**config.mk**
```make
export PLATFORM = asap7
export DESIGN_NAME = store_buffer
export DESIGN_NICKNAME = d
export VERILOG_FILES = /design/src/rtl/store_buffer.sv
export SDC_FILE = /design/constraint.sdc
export NUM_CORES = 1
export LEC_CHECK = 0
export BUFFER_PORTS_ARGS = -buffer_cell BUFx2_ASAP7_75t_R
export CORE_ASPECT_RATIO = 1.5
export CORE_MARGIN = 1.2
export CORE_UTILIZATION = 45
export CORNER = BC
export DETAILED_ROUTE_END_ITERATION = 12
export GPL_TIMING_DRIVEN = 1
export PLACE_DENSITY_LB_ADDON = 0.3
export SYNTH_ARGS = -nofsm -noshare
export SYNTH_HDL_FRONTEND = slang
export SYNTH_SLANG_ARGS = --single-unit
```
**constraint.sdc**
```tcl
# times in ps, capacitances in fF
create_clock -name Clk -period 200 [get_ports Clk]
set_input_delay 40 -clock Clk [delete_from_list [all_inputs] [get_ports Clk]]
set_output_delay 40 -clock Clk [all_outputs]
set_load 3 [all_outputs]
```
**src/rtl/store_buffer.sv**
```systemverilog
// ---------------------------------------------------------------------------
// store_buffer
//
// Purpose: sits between the memory-stage pipeline register and the data
// memory. Stores are queued in a small circular FIFO and written to memory
// one per cycle whenever the memory port is not needed by a load. Loads are
// answered either from the youngest matching queued store (forwarding) or by
// a direct combinational memory read.
//
// Configuration macro: STORE_FWD_EN
//   defined   - loads that match a queued store are forwarded from the FIFO.
//   undefined - no address comparators; a load stalls while any store is
//               queued and is read from memory once the FIFO has drained.
//
// Ports:
//   Clk, Rst             rising-edge clock, synchronous active-high reset
//   StoreValid/Addr/Data store request from the pipeline
//   StoreReady           store is accepted at the next edge if StoreValid
//   LoadValid/LoadAddr   load request from the pipeline
//   LoadData, LoadStall  combinational load result / hold request
//   MemWrite, MemRead    data memory strobes
//   MemAddr, MemWriteData, MemDataRead  data memory address/data
//   Full, Empty, Count   FIFO occupancy
// ---------------------------------------------------------------------------
module store_buffer #(
  parameter int DATA_WIDTH = 32,
  parameter int ADDR_WIDTH = 32,
  parameter int DEPTH      = 4
) (
  input  logic                    Clk,
  input  logic                    Rst,
  input  logic                    StoreValid,
  input  logic [ADDR_WIDTH-1:0]   StoreAddr,
  input  logic [DATA_WIDTH-1:0]   StoreData,
  output logic                    StoreReady,
  input  logic                    LoadValid,
  input  logic [ADDR_WIDTH-1:0]   LoadAddr,
  output logic [DATA_WIDTH-1:0]   LoadData,
  output logic                    LoadStall,
  output logic                    MemWrite,
  output logic                    MemRead,
  output logic [ADDR_WIDTH-1:0]   MemAddr,
  output logic [DATA_WIDTH-1:0]   MemWriteData,
  input  logic [DATA_WIDTH-1:0]   MemDataRead,
  output logic                    Full,
  output logic                    Empty,
  output logic [$clog2(DEPTH):0]  Count
);

  localparam int PTR_W = $clog2(DEPTH);
  localparam int CNT_W = PTR_W + 1;

  logic [PTR_W-1:0]      head_q, head_d;
  logic [PTR_W-1:0]      tail_q, tail_d;
  logic [CNT_W-1:0]      count_q, count_d;
  logic [ADDR_WIDTH-1:0] entry_addr_q [DEPTH];
  logic [ADDR_WIDTH-1:0] entry_addr_d [DEPTH];
  logic [DATA_WIDTH-1:0] entry_data_q [DEPTH];
  logic [DATA_WIDTH-1:0] entry_data_d [DEPTH];

  logic                  empty;
  logic                  full;
  logic                  store_ready;
  logic                  enq;
  logic                  mem_read;
  logic                  mem_write;
  logic                  load_stall;
  logic [DATA_WIDTH-1:0] load_data;

  assign empty       = (count_q == '0);
  assign full        = (count_q == CNT_W'(DEPTH));
  // A load always wins over a simultaneous store.
  assign store_ready = !full && !LoadValid;
  assign enq         = StoreValid && store_ready;

`ifdef STORE_FWD_EN
  logic                  load_hit;
  logic [DATA_WIDTH-1:0] fwd_data;
  logic [PTR_W-1:0]      age_idx;

  // Walk the occupied entries from oldest to youngest so that the last match
  // seen is the youngest store to that address.
  always_comb begin
    load_hit = 1'b0;
    fwd_data = '0;
    age_idx  = '0;
    for (int i = 0; i < DEPTH; i++) begin
      age_idx = head_q + PTR_W'(i);
      if (LoadValid && (CNT_W'(i) < count_q) &&
          (entry_addr_q[age_idx] == LoadAddr)) begin
        load_hit = 1'b1;
        fwd_data = entry_data_q[age_idx];
      end
    end
  end

  always_comb begin
    load_stall = 1'b0;
    mem_read   = LoadValid && !load_hit;
    load_data  = '0;
    if (load_hit) begin
      load_data = fwd_data;
    end else if (mem_read) begin
      load_data = MemDataRead;
    end
  end
`else
  // Without forwarding a load must wait until every older store has reached
  // memory; the drain keeps running while the load is held.
  always_comb begin
    load_stall = LoadValid && !empty;
    mem_read   = LoadValid && empty;
    load_data  = '0;
    if (mem_read) begin
      load_data = MemDataRead;
    end
  end
`endif

  // Drain the oldest entry whenever the memory port is free. Reset blocks the
  // drain so that stores pending when reset arrives never reach memory.
  assign mem_write = !Rst && !empty && !mem_read;

  // Memory bus mux: load read first, then drain, otherwise an idle zero bus.
  always_comb begin
    MemAddr      = '0;
    MemWriteData = '0;
    if (mem_read) begin
      MemAddr = LoadAddr;
    end else if (mem_write) begin
      MemAddr      = entry_addr_q[head_q];
      MemWriteData = entry_data_q[head_q];
    end
  end

  // FIFO next state: enqueue at tail, dequeue at head, count tracks the net.
  always_comb begin
    head_d       = head_q;
    tail_d       = tail_q;
    count_d      = count_q;
    entry_addr_d = entry_addr_q;
    entry_data_d = entry_data_q;
    if (enq) begin
      entry_addr_d[tail_q] = StoreAddr;
      entry_data_d[tail_q] = StoreData;
      tail_d               = tail_q + PTR_W'(1);
    end
    if (mem_write) begin
      head_d = head_q + PTR_W'(1);
    end
    case ({enq, mem_write})
      2'b10:   count_d = count_q + CNT_W'(1);
      2'b01:   count_d = count_q - CNT_W'(1);
      default: count_d = count_q;
    endcase
  end

  always_ff @(posedge Clk) begin
    if (Rst) begin
      head_q  <= '0;
      tail_q  <= '0;
      count_q <= '0;
    end else begin
      head_q  <= head_d;
      tail_q  <= tail_d;
      count_q <= count_d;
    end
  end

  // Entry storage needs no reset: validity comes from head and count alone.
  always_ff @(posedge Clk) begin
    entry_addr_q <= entry_addr_d;
    entry_data_q <= entry_data_d;
  end

  assign StoreReady = store_ready;
  assign LoadData   = load_data;
  assign LoadStall  = load_stall;
  assign MemWrite   = mem_write;
  assign MemRead    = mem_read;
  assign Full       = full;
  assign Empty      = empty;
  assign Count      = count_q;

endmodule

```
# Word level (Yosys, flattened, before mapping)
# Cells that the tools add are included.
[word_totals] reg_bits=263 in_bits=132 output_inout_bits=105
[op_classes] n_reduce_logical=14 n_mux=16 n_bitwise=2 n_addsub=4 n_lt_le_gt_ge=3 eq_ne=3
[op_table] op="32-bit two-way mux" n=10
[op_table] op="128-bit bitwise mux" n=2
[op_table] op="32-bit binary-select mux with 2-bit select" n=2
[op_table] op="32-bit demux with 2-bit select" n=1
[op_table] op="1-bit logical AND" n=7
[op_table] op="3-bit greater-or-equal comparator, second input constant" n=2
[op_table] op="2-bit NOT with 3-bit output" n=2
[op_table] op="3-bit case mux with 2 select lines" n=1
[op_table] op="1-bit zero test" n=5
[op_table] op="2-bit by 1-bit adder with 2-bit output, second input constant" n=2
[op_table] op="3-bit by 1-bit adder with 3-bit output, second input constant" n=1
[op_table] op="3-bit == test, second input constant" n=1
[op_table] op="3-bit zero test" n=1
[op_table] op="3-bit by 1-bit < comparator with 1-bit output, second input constant" n=1
[op_table] op="3-bit by 1-bit subtractor with 3-bit output, second input constant" n=1
[op_table] op="2-bit by 1-bit == test with 1-bit output, second input constant" n=1
[op_table] op="2-bit == test, second input constant" n=1
[op_table] op="2-bit nonzero test" n=1

# Longest topological paths before layout
# Gate-level depths: netlist of the first run.
[logic_depth] depth_word=6 depth_mapped=9 mapped_depth_nobuf=4

# Least setup slack after synthesis of the first run
# OpenSTA, ideal clock, no wires.
[synth_path] path_kind="reg-to-output" from="register head_q[1]" to="output port MemAddr[16]" required_ps=160.0 n_path_buf=3 path_stages_with_launch=8 arrival_time_ps=169.2 path_slack_ps=-9.2 cell_sequence="DFFHQNx1 > BUFx2 > INVx1 > BUFx2 > BUFx2 > OA211x2 > OA21x2 > AO21x1"
[synth_via] elab_chain_cells=6
[synth_lines] item="start, declared" line="53" source="logic [PTR_W-1:0] head_q, head_d;"
[synth_lines] item="start signal, assigned" line="160" source="head_q <= '0;"
[synth_lines] item="start signal, assigned" line="164" source="head_q <= head_d;"
[synth_lines] item="2-bit NOT with 3-bit output (implied by the code)" line="131" source="MemAddr = entry_addr_q[head_q];"
[synth_lines] item="32-bit binary-select mux with 2-bit select" line="131"
[synth_lines] item="32-bit two-way mux (implied by the code) (2 in a row)" line="131"
[synth_lines] item="32-bit two-way mux" line="130" source="end else if (mem_write) begin"
[synth_lines] item="32-bit two-way mux" line="128" source="if (mem_read) begin"
[synth_lines] item="end, declared" line="42" source="output logic [ADDR_WIDTH-1:0] MemAddr,"
# Every way passes these cells. The select of a mux whose other input is x is not followed.

# Worst setup path after layout of the first run
[layout_path] from="register head_q[0]" to="output port MemAddr[30]"
# The elaborated chain is that of the path after synthesis.

==> metrics.md, run 1 <==
| Metric | Value |
|---|---|
| Status | complete, but fails checks |
| Violated checks | setup timing |
| # DRC | 0 |
| Crit-path most repeated cell | BUFx6f |
| WL M2 | 1666 um |
| Worst Hold Class | primary input to flip-flop |
| Synth warn | 1 |
| Final setup TNS | -7316 ps |
| Die ar. | around 530 um^2 |
| #FFs+latches synth | between 200 and 300 |
| Crit path launch type | flip-flop |
| Final setup fails | ~230 |
| CP Buf/Inv Count | 3 |
| Iteration-0 DRC Markers | between 300 and 400 |
| Slew margin rel. | approximately 70% |
| Register area share after synthesis | 40.15% |
| Slew Viols, Final | 0 |
| DIE HEIGHT | approximately 28 um |
| Routed wire length | around 4600 um |
| Highest metal used | M5 |
| Final Skew | approximately 4.7 ps |
| IO Port Bufs | 236 |
| RSZ-0062 raised after global routing | yes |
| Most common cell after layout, fill and taps aside | DFFHQNx1 |
| First-pass GRT wire length | between 7000 and 8000 um |
| Final Total Pwr | approximately 0.0061 W |
| Max-cap violation count | 0 |
| Count of different cell masters after synthesis | 23 |
| Avg Vias per Cell | 7.312 |
| # placed instances | 1,856 |
| DR WL M3 | around 2400 um |
| Cts bufs inserted | 15 |
| Initial core utilization | roughly 46% |
| Max Fclk | between 3000 and 4000 MHz |
| All-Layer GR Usage | approximately a tenth |
| Overflow after GRT | 0 |
| Critical Path AT | about 240 ps |
| Chip Width | around 19 um |
| Peak VDD IR | 8.396 mV |
| Mapped Cells | roughly 1,500 |
| Share of the synthesized area in the top cell type | 40.15% |
| Crit path max fanout | 17 |
| Routed via count | approximately 14,000 |
| Wire per inst | roughly 2.3 um |
| Detail Route Antenna Nets | 0 |
| Non-filler cells, final | ~2,000 |
| Avg Inst Size Synth | 0.1300 um^2 |
| Bufs on Longest Clock Path | 3 |
| Share of cells above drive strength 1 | roughly 44% |
| Crit path max-delay cell type | DFFHQNx3 |
| Synthesis-to-finish area growth | 19.84% |
| CP max stage delay | slightly above 50 ps |
| Hold_ws | between 3 and 4 ps |
| H-tree Lvls | 1 |
| Worst-Margin Slew | approximately 95 ps |
| Final min period | between 200 and 300 ps |
| Final Cycle Share | 141.7% |
| Largest net degree at the start of global routing | 36 |
| I/O pins | about 240 |
| Final #Nets | about 1,900 |
| Leak | 151.2 nW |
| Area leader, netlist | DFFHQNx1 |
| Final Wtd Congestion | around 0.55 |
| Setup slack at placement | -16.16 ps |
| Routed wl M4 | ~400 um |
| Most frequent cells in the layout | DFFHQNx1 (261), BUFx2 (250), AOI21x1 (212) |
| Number of global-route vias before repair | 13,470 |
| CP required | 160 ps |
| Rows | 92 |
| Clock transition at path regs | ~16 ps |
| Power per Cell Area | between 20,000 and 30,000 nW/um^2 |
| CTS Sinks | 263 |
| Worst setup margin | -83.36 ps |
| Post-DP HPWL | 3181 um |
| Clock root cell | BUFx8 |
| Antenna diode count | 0 |
| Final Hold Viols | 0 |
| Crit end category | output pin |
| Cell Area, Synth | between 150 and 200 um^2 |
| Syn nets | 1,602 |
| Synth area leaders | DFFHQNx1 (40%), AOI21x1 (13%), AO21x1 (8.3%) |
| DRT Pass-1 Iters | 4 |
| Core area | roughly 420 um^2 |
| CTS tree | built |
| Critical path's top delay family | compound AO/OA/AOI/OAI gates |
| Clock Latency Late Sink | 63 ps |
| Cell Chain, Critical Path | BUFx6f > BUFx6f > NAND2x1 > OA211x2 > OA21x2 > AO21x1 > BUFx2 |
| Kind of critical path | flip-flop to output pin |
final cells by class:
cell class / count / area, um^2
multi-input combinational: 929 / 94.81
timing repair buffer: 428 / 40.34
fill: 2130 / 186.9
clock buffer: 20 / 5.147
inverter: 136 / 6.051
clock inverter: 2 / 0.4811
sequential: 263 / 76.73
tap: 184 / 5.365
cell families (layout without fill, tap and decap cells):
logic type,Yosys count,count (layout),share of synthesized area [%]
DFF,263,263,40.15
buffers and inverters,278,586,10.54
and+or+nand+nor,229,229,10.62
xor gates and xnor gates,1,1,0.08396
AOI/OAI and AO/OA,699,699,38.61
per-layer routing:
metal  GRT usage [%]  vias to the layer above
M1                 -                     5655
M2             21.65                     7834
M3             22.49                      723
M4             2.525                      135
M5             2.413                        0
M6                 0                        0
M7                 0                        -
through the flow:
stage,area [um^2],util [%]
after floorplan,191.1,-
after global placement,212.5,51.10
after detailed placement,212.5,51.10
after CTS,226.9,54.57
after global routing,228.9,55.06
final,228.9,55.06
power by group:
group | leakage [nW] | total, W | switching [W] | internal (W)
clock | 5.33 | 0.00144 | 0.000713 | 0.000727
sequential | 38.9 | 0.00308 | 0.000339 | 0.00274
combinational | 107 | 0.00161 | 0.000682 | 0.000928
what timing repair did:
| item | 4_1_cts | 5_1_grt |
|---|---|---|
| setup endpoints to repair | 102 | 348 |
| resized for setup | 97 | 35 |
| hold endpoints to repair | 246 | 0 |
| pin swaps | 10 | 30 |
| cloned | 4 | 4 |
| setup buffers | 7 | 4 |
| hold buffers | 66 | 0 |
worst min-delay path: stages:
cell,delay (ps)
BUFx2,10
BUFx2,14
AO21x1,15
synthesized netlist by cell type:
library cell	number
AOI21x1	212
NOR2x1	6
AO21x2	108
OR3x1	1
AND3x1	82
BUFx3	17
AO21x1	182
BUFx2	91
BUFx12f	12
AND4x1	1
NAND2x1	131
INVx3	1
AND2x2	4
OA211x2	129
XNOR2x2	1
BUFx4f	11
AOI211x1	1
OAI21x1	2
INVx1	135
DFFHQNx1	263
AND2x4	4
BUFx6f	11
OA21x2	65
state kept, by name, indices dropped and copies added, names as in the netlist:
signal,count
Count,3
entry_addr_q,128
entry_data_q,128
head_q,2
tail_q,2
worst paths after layout:
check                         from                end  slack, ps  cells past startpoint
hold / removal       StoreData[16]  entry_data_q[112]          3                      3
setup reg to reg          Count[0]   entry_data_q[76]        -14                      8
setup / recovery         head_q[0]        MemAddr[30]        -83                      7
hold reg to reg   entry_data_q[80]   entry_data_q[80]         45                      2
No activity file was read; power rests on OpenSTA's default activity.
==> run 2: changes to the inputs <==
Settings changed: CELL_PAD_IN_SITES_DETAIL_PLACEMENT set to 0, CELL_PAD_IN_SITES_GLOBAL_PLACEMENT set to 2, CORE_UTILIZATION 45 to 34, PLACE_DENSITY set to 0.9, PLACE_DENSITY_LB_ADDON 0.3 to unset.
==> metrics.md, run 2 (synthesis gave the netlist of run 1 again) <==
| Metric | Value |
|---|---|
| Status | complete, but fails checks |
| Violated checks | setup timing |
| Net Sw Power | 0.001793 W (+3.4%) |
| Crit path launch type | flip-flop |
| Critical path's top delay family | compound AO/OA/AOI/OAI gates |
| Hold_ws | 2.142 ps (-0.9255 ps) |
| Cts bufs inserted | 15 (unchanged) |
| Max Fclk | 3492 MHz (-1.0%) |
| Switching share of power | 27.93% (-0.36 points) |
| Wire per inst | 2.440 um (+4.5%) |
| Slew margin rel. | 71.25% (+1.0 points) |
| Crit end category | output pin |
| Core area | 551.7 um^2 (+33%) |
| Final Wtd Congestion | 0.5445 (-1.0%) |
| Most common cell after layout, fill and taps aside | BUFx2 |
| Peak VDD IR | 9.474 mV (+13%) |
| CP max stage delay | 53 ps (about the same) |
| Worst setup margin | -86.36 ps (-2.999 ps) |
| Bufs on Longest Clock Path | 3 (unchanged) |
| Clock transition at path regs | 17 ps (about the same) |
| Slew Viols, Final | 0 (unchanged) |
| R2R cell count | 8 (unchanged) |
| Routed wire length | 4932 um (+7.6%) |
| Leak | 154.1 nW (+1.9%) |
| R2R Setup Slk | -13 ps (about the same) |
| Crit path max-delay cell type | DFFHQNx3 |
| Worst hold path cell count | 3 (unchanged) |
| CTS Sinks | 263 (unchanged) |
| Reg power frac | 48.0% (-2.2 points) |
| Most frequent cells in the layout | BUFx2 (269), DFFHQNx1 (261), AOI21x1 (212) |
| Critical Path AT | 246 ps (+3 ps) |
| Share of cells above drive strength 1 | 44.44% (+0.91 points) |
| Cell Chain, Critical Path | BUFx6f > BUFx12f > NAND2x1 > OA211x2 > OA21x2 > AO21x1 > BUFx3 |
| H-tree Lvls | 1 (unchanged) |
| Dpl cell area | 214.2 um^2 (+0.80%) |
| Clock Latency Late Sink | 65 ps (+2 ps) |
| Worst Hold Class | primary input to flip-flop |
| CP Buf/Inv Count | 3 (unchanged) |
| Finished layout cell area | 233.8 um^2 (+2.1%) |
| Iteration-0 DRC Markers | 242 (-32%) |
| Power per Cell Area | 27,460 nW/um^2 (+2.5%) |
| Overflow after GRT | 0 (unchanged) |
| Rows | 106 (+15%) |
| Routed via count | 14,570 (+1.6%) |
| Number of global-route vias before repair | 13,740 (+2.0%) |
| Initial core utilization | 34.62% (-11 points) |
| Max-cap violation count | 0 (unchanged) |
| Final #Nets | 1,932 (+1.4%) |
| Final core utilization | 42.37% (-13 points) |
| Final Total Pwr | 0.006419 W (+4.7%) |
| DRT Pass-1 Iters | 4 (unchanged) |
| DIE HEIGHT | 31.43 um (+14%) |
| Combinational Power Share | 25.4% (-0.9 points) |
| Clock power share | 26.6% (+3.1 points) |
| RSZ-0062 raised after global routing | yes |
| Largest net degree at the start of global routing | 35 (-2.8%) |
| Filler Cell Count | 2,708 (+27%) |
| Crit. path cell count | 7 (unchanged) |
| First-pass GRT wire length | 7455 um (+6.3%) |
| Final Cycle Share | 143.2% (+1.5 points) |
| Final setup fails | 309 (+37%) |
| Final Skew | 5.559 ps (+0.8864 ps) |
| Chip Width | 21.75 um (+13%) |
| Setup slack at placement | -18.05 ps (-1.890 ps) |
| # DRC | 0 (unchanged) |
| I/O pins | 237 (unchanged) |
| WHS Endpoint | entry_data_q[99] |
| Final Hold Viols | 0 (unchanged) |
| Crit path max fanout | 21 (+4) |
| Clock root cell | BUFx8 |
| Synthesis-to-finish area growth | 22.37% |
| Reg-to-Reg End | entry_addr_q[69] |
| Avg Vias per Cell | 7.209 (-1.4%) |
| IO Port Bufs | 236 (unchanged) |
| CP required | 160 ps (about the same) |
| Hold_sp | StoreData[3] |
| Pint | 0.004626 W (+5.2%) |
| Antenna diode count | 0 (unchanged) |
| Die ar. | 683.7 um^2 (+29%) |
| Kind of critical path | flip-flop to output pin |
| Post-DP HPWL | 3416 um (+7.4%) |
| Final min period | 286.4 ps (+2.998 ps) |
| CTS tree | built |
| RR Startpoint | Count[0] |
| Detail Route Antenna Nets | 0 (unchanged) |
| Worst-Margin Slew | 92.02 ps (-3.254 ps) |
| All-Layer GR Usage | 8.389% (-1.8 points) |
run 2: worst max-delay path by stage:
| stage | from | endpoint | slack (ps) |
|---|---|---|---|
| 4_1_cts | head_q[0] | MemWriteData[13] | -88 |
| 5_1_grt | head_q[0] | MemWriteData[14] | -95 |
| 3_5_place_dp | head_q[0] | MemAddr[19] | -18 |
| 2_1_floorplan | head_q[0] | MemAddr[30] | 0.3 |
| 6_report | head_q[0] | MemAddr[7] | -86 |
| 3_3_place_gp | head_q[0] | MemAddr[19] | -17 |
run 2: stage by stage:
stage	instances	setup TNS, ps
final	2021	-8324
after global routing	2021	-10802
after CTS	2007	-6880
after detailed placement	1890	-947.6
after global placement	1890	-867.0
after floorplan	1470	0
run 2: worst min-delay path, stage by stage:
cell and delay, ps:
BUFx2 10, BUFx2 15, AO21x1 16
run 2: routing by layer:
| metal | GRT usage (%) | wire length, um | vias up |
|---|---|---|---|
| M4 | 1.731 | 395 | 145 |
| M2 | 18.19 | 1822 | 7986 |
| M3 | 18.48 | 2560 | 726 |
| M5 | 1.961 | 153 | 0 |
| M1 | - | - | 5713 |
| M6 | 0 | 0 | 0 |
| M7 | 0 | 0 | - |
run 2: power by group through the flow:
stage                     sequential [W]  clock, W  combinational, W
after floorplan                  0.00312         0           0.00131
after global placement           0.00314         0           0.00153
after detailed placement         0.00315         0           0.00155
after CTS                        0.00308   0.00172           0.00162
after global routing             0.00311   0.00177           0.00172
final                            0.00308   0.00171           0.00163
run 2: repair_timing:
action / CTS / global route
setup buffers: 0 / 6
hold endpoints to repair: 257 / 4
pin swaps: 2 / 27
endpoints found under the setup margin: 118 / 258
cloned: 1 / 5
hold buffers: 90 / 3
gates resized for setup: 83 / 38
run 2: area by class of cell:
cell class              instances  area [um^2]  share of cell area [%]
inverters                     136        5.978                   2.557
flip-flops and latches        263        76.73                   32.83
well taps                     212        6.182                   2.645
clock buffers                  22        6.459                   2.763
repair buffers                455        42.60                   18.22
multi-input cells             929        94.87                   40.59
clock inverters                 4       0.9331                  0.3992
==> run 3: changes to the inputs <==
Settings changed: SKIP_LAST_GASP set to 1.
==> metrics.md, run 3 (synthesis gave the netlist of run 1 again) <==
| Metric | Value |
|---|---|
| IO Port Bufs | 236 (unchanged) |
| CP required | 160 ps (about the same) |
| Dpl cell area | 214.2 um^2 (unchanged) |
| Final setup TNS | -9221 ps (-897.0 ps) |
| Clock Latency Late Sink | 65 ps (about the same) |
| Finished layout cell area | 231.9 um^2 (-0.82%) |
| Cts bufs inserted | 15 (unchanged) |
| All-Layer GR Usage | 8.393% (about the same) |
| Violated checks | setup timing |
| I/O pins | 237 (unchanged) |
| R2R cell count | 8 (unchanged) |
| Cell Chain, Critical Path | BUFx6f > BUFx4 > OA211x2 > OA21x2 > AO21x1 > BUFx2 |
| Final setup fails | 331 (+7.1%) |
| Final Skew | 5.914 ps (+0.3552 ps) |
| RR Startpoint | Count[0] |
| Final Wtd Congestion | 0.5445 (unchanged) |
| Synthesis-to-finish area growth | 21.37% |
| Leak | 151.4 nW (-1.8%) |
| Crit path launch type | flip-flop |
| Crit path max fanout | 9 (-57%) |
| Critical Path AT | 248 ps (+2 ps) |
| Clock transition at path regs | 17 ps (about the same) |
| Max Fclk | 3472 MHz (-0.58%) |
| Die ar. | 683.7 um^2 (unchanged) |
| Routed wire length | 4920 um (-0.24%) |
| Worst Hold Class | primary input to flip-flop |
| Wire per inst | 2.437 um (-0.14%) |
| Kind of critical path | flip-flop to output pin |
| Avg Vias per Cell | 7.186 (-0.32%) |
| Rows | 106 (unchanged) |
| Final core utilization | 42.02% (-0.35 points) |
| Final Hold Viols | 0 (unchanged) |
| RSZ-0062 raised after global routing | yes |
| # DRC | 0 (unchanged) |
| Reg-to-Reg End | entry_addr_q[69] |
| Overflow after GRT | 0 (unchanged) |
| CTS tree | built |
| Chip Width | 21.75 um (unchanged) |
| CTS Sinks | 263 (unchanged) |
| Setup slack at placement | -18.05 ps (unchanged) |
| Share of cells above drive strength 1 | 44.16% (-0.28 points) |
| DIE HEIGHT | 31.43 um (unchanged) |
| H-tree Lvls | 1 (unchanged) |
| Hold_sp | StoreData[3] |
| Crit path max-delay cell type | DFFHQNx3 |
| CP Buf/Inv Count | 3 (unchanged) |
| Worst hold path cell count | 3 (unchanged) |
| Crit end category | output pin |
| Initial core utilization | 34.62% (unchanged) |
| DRT Pass-1 Iters | 4 (unchanged) |
| Most common cell after layout, fill and taps aside | BUFx2 |
| Peak VDD IR | 9.468 mV (about the same) |
| CP max stage delay | 55 ps (+2 ps) |
| Status | complete, but fails checks |
| Power per Cell Area | 27,600 nW/um^2 (+0.51%) |
| Worst-Margin Slew | 95.48 ps (+3.467 ps) |
| Final min period | 288.0 ps (+1.660 ps) |
| Final Cycle Share | 144.0% (+0.83 points) |
| WHS Endpoint | entry_data_q[99] |
| Detail Route Antenna Nets | 0 (unchanged) |
| Slew Viols, Final | 0 (unchanged) |
| Antenna diode count | 0 (unchanged) |
| Bufs on Longest Clock Path | 3 (unchanged) |
| Most frequent cells in the layout | BUFx2 (310), DFFHQNx1 (261), AOI21x1 (212) |
| Clock root cell | BUFx8 |
| Routed via count | 14,510 (-0.42%) |
| Critical path's top delay family | buffers and inverters |
| Core area | 551.7 um^2 (unchanged) |
| Number of global-route vias before repair | 13,760 (+0.13%) |
| Slew margin rel. | 70.16% (-1.1 points) |
| First-pass GRT wire length | 7453 um (about the same) |
| Worst setup margin | -88.02 ps (-1.660 ps) |
| Max-cap violation count | 0 (unchanged) |
| Post-DP HPWL | 3416 um (unchanged) |
| Iteration-0 DRC Markers | 215 (-11%) |
| Final #Nets | 1,930 (-0.10%) |
| R2R Setup Slk | -15 ps (-3 ps) |
| Final Total Pwr | 0.006399 W (-0.31%) |
| Largest net degree at the start of global routing | 35 (unchanged) |
## run 3: changes by cell type in the layout (fill, tap and decap cells not counted), moves of 2 or more
cell / delta
BUFx4: +2
BUFx2: +41
BUFx4f: -3
BUFx3: -38
NAND2x2: -3
NAND2x1: +3
BUFx12f: -3
## run 3: how the worst max path moves through the flow
stage                     startpoint     endpoint  slack, ps  cells past startpoint
after floorplan            head_q[0]  MemAddr[30]        0.3                      6
after global placement     head_q[0]  MemAddr[19]        -17                      7
after detailed placement   head_q[0]  MemAddr[19]        -18                      7
after CTS                  head_q[0]   MemAddr[7]        -88                      7
after global routing       head_q[0]   MemAddr[1]        -96                      6
final                      head_q[0]   MemAddr[4]        -88                      6
## run 3: timing repair
item                       in CTS  in global routing
setup endpoints to repair     118                284
gates resized for setup        21                 41
gates cloned                    1                  4
hold buffers                   90                  3
setup buffers                   0                  5
hold endpoints to repair      257                  4
pin swaps                       1                 14
## run 3: worst min-delay path, stage by stage
cell,delay (ps)
BUFx2,10
BUFx2,15
AO21x1,16
## run 3: per-layer routing
| layer | share of wire, % | wire length [um] | track usage, % | vias up |
|---|---|---|---|---|
| M4 | 8.0 | 392 | 1.737 | 146 |
| M5 | 3.2 | 155 | 1.921 | 0 |
| M3 | 52 | 2546 | 18.49 | 740 |
| M6 | 0 | 0 | 0 | 0 |
| M7 | 0 | 0 | 0 | - |
| M1 | - | - | - | 5709 |
| M2 | 37 | 1825 | 18.23 | 7914 |
## run 3: per-stage QoR
stage / cells / hold slack, ps
finish: 2019 / 2.127
global route: 2019 / -0.8017
CTS: 2007 / 0.1062
detailed placement: 1890 / 44.63
global placement: 1890 / 44.58
floorplan: 1470 / 34.73
## run 3: area by class of cell
cell class / count / area [um^2]
clock buffer: 22 / 6.459
clock inverter: 4 / 0.9331
inverter: 136 / 5.978
sequential: 263 / 76.73
fill: 2702 / 319.9
timing repair buffer: 453 / 41.01
tap: 212 / 6.182
multi-input combinational: 929 / 94.55
## run 3: report_power, final
group / switching [W] / internal [W]
Sequential: 0.000339 / 0.00274
Clock: 0.000760 / 0.000945
Combinational: 0.000688 / 0.000928
Total: 0.00179 / 0.00461
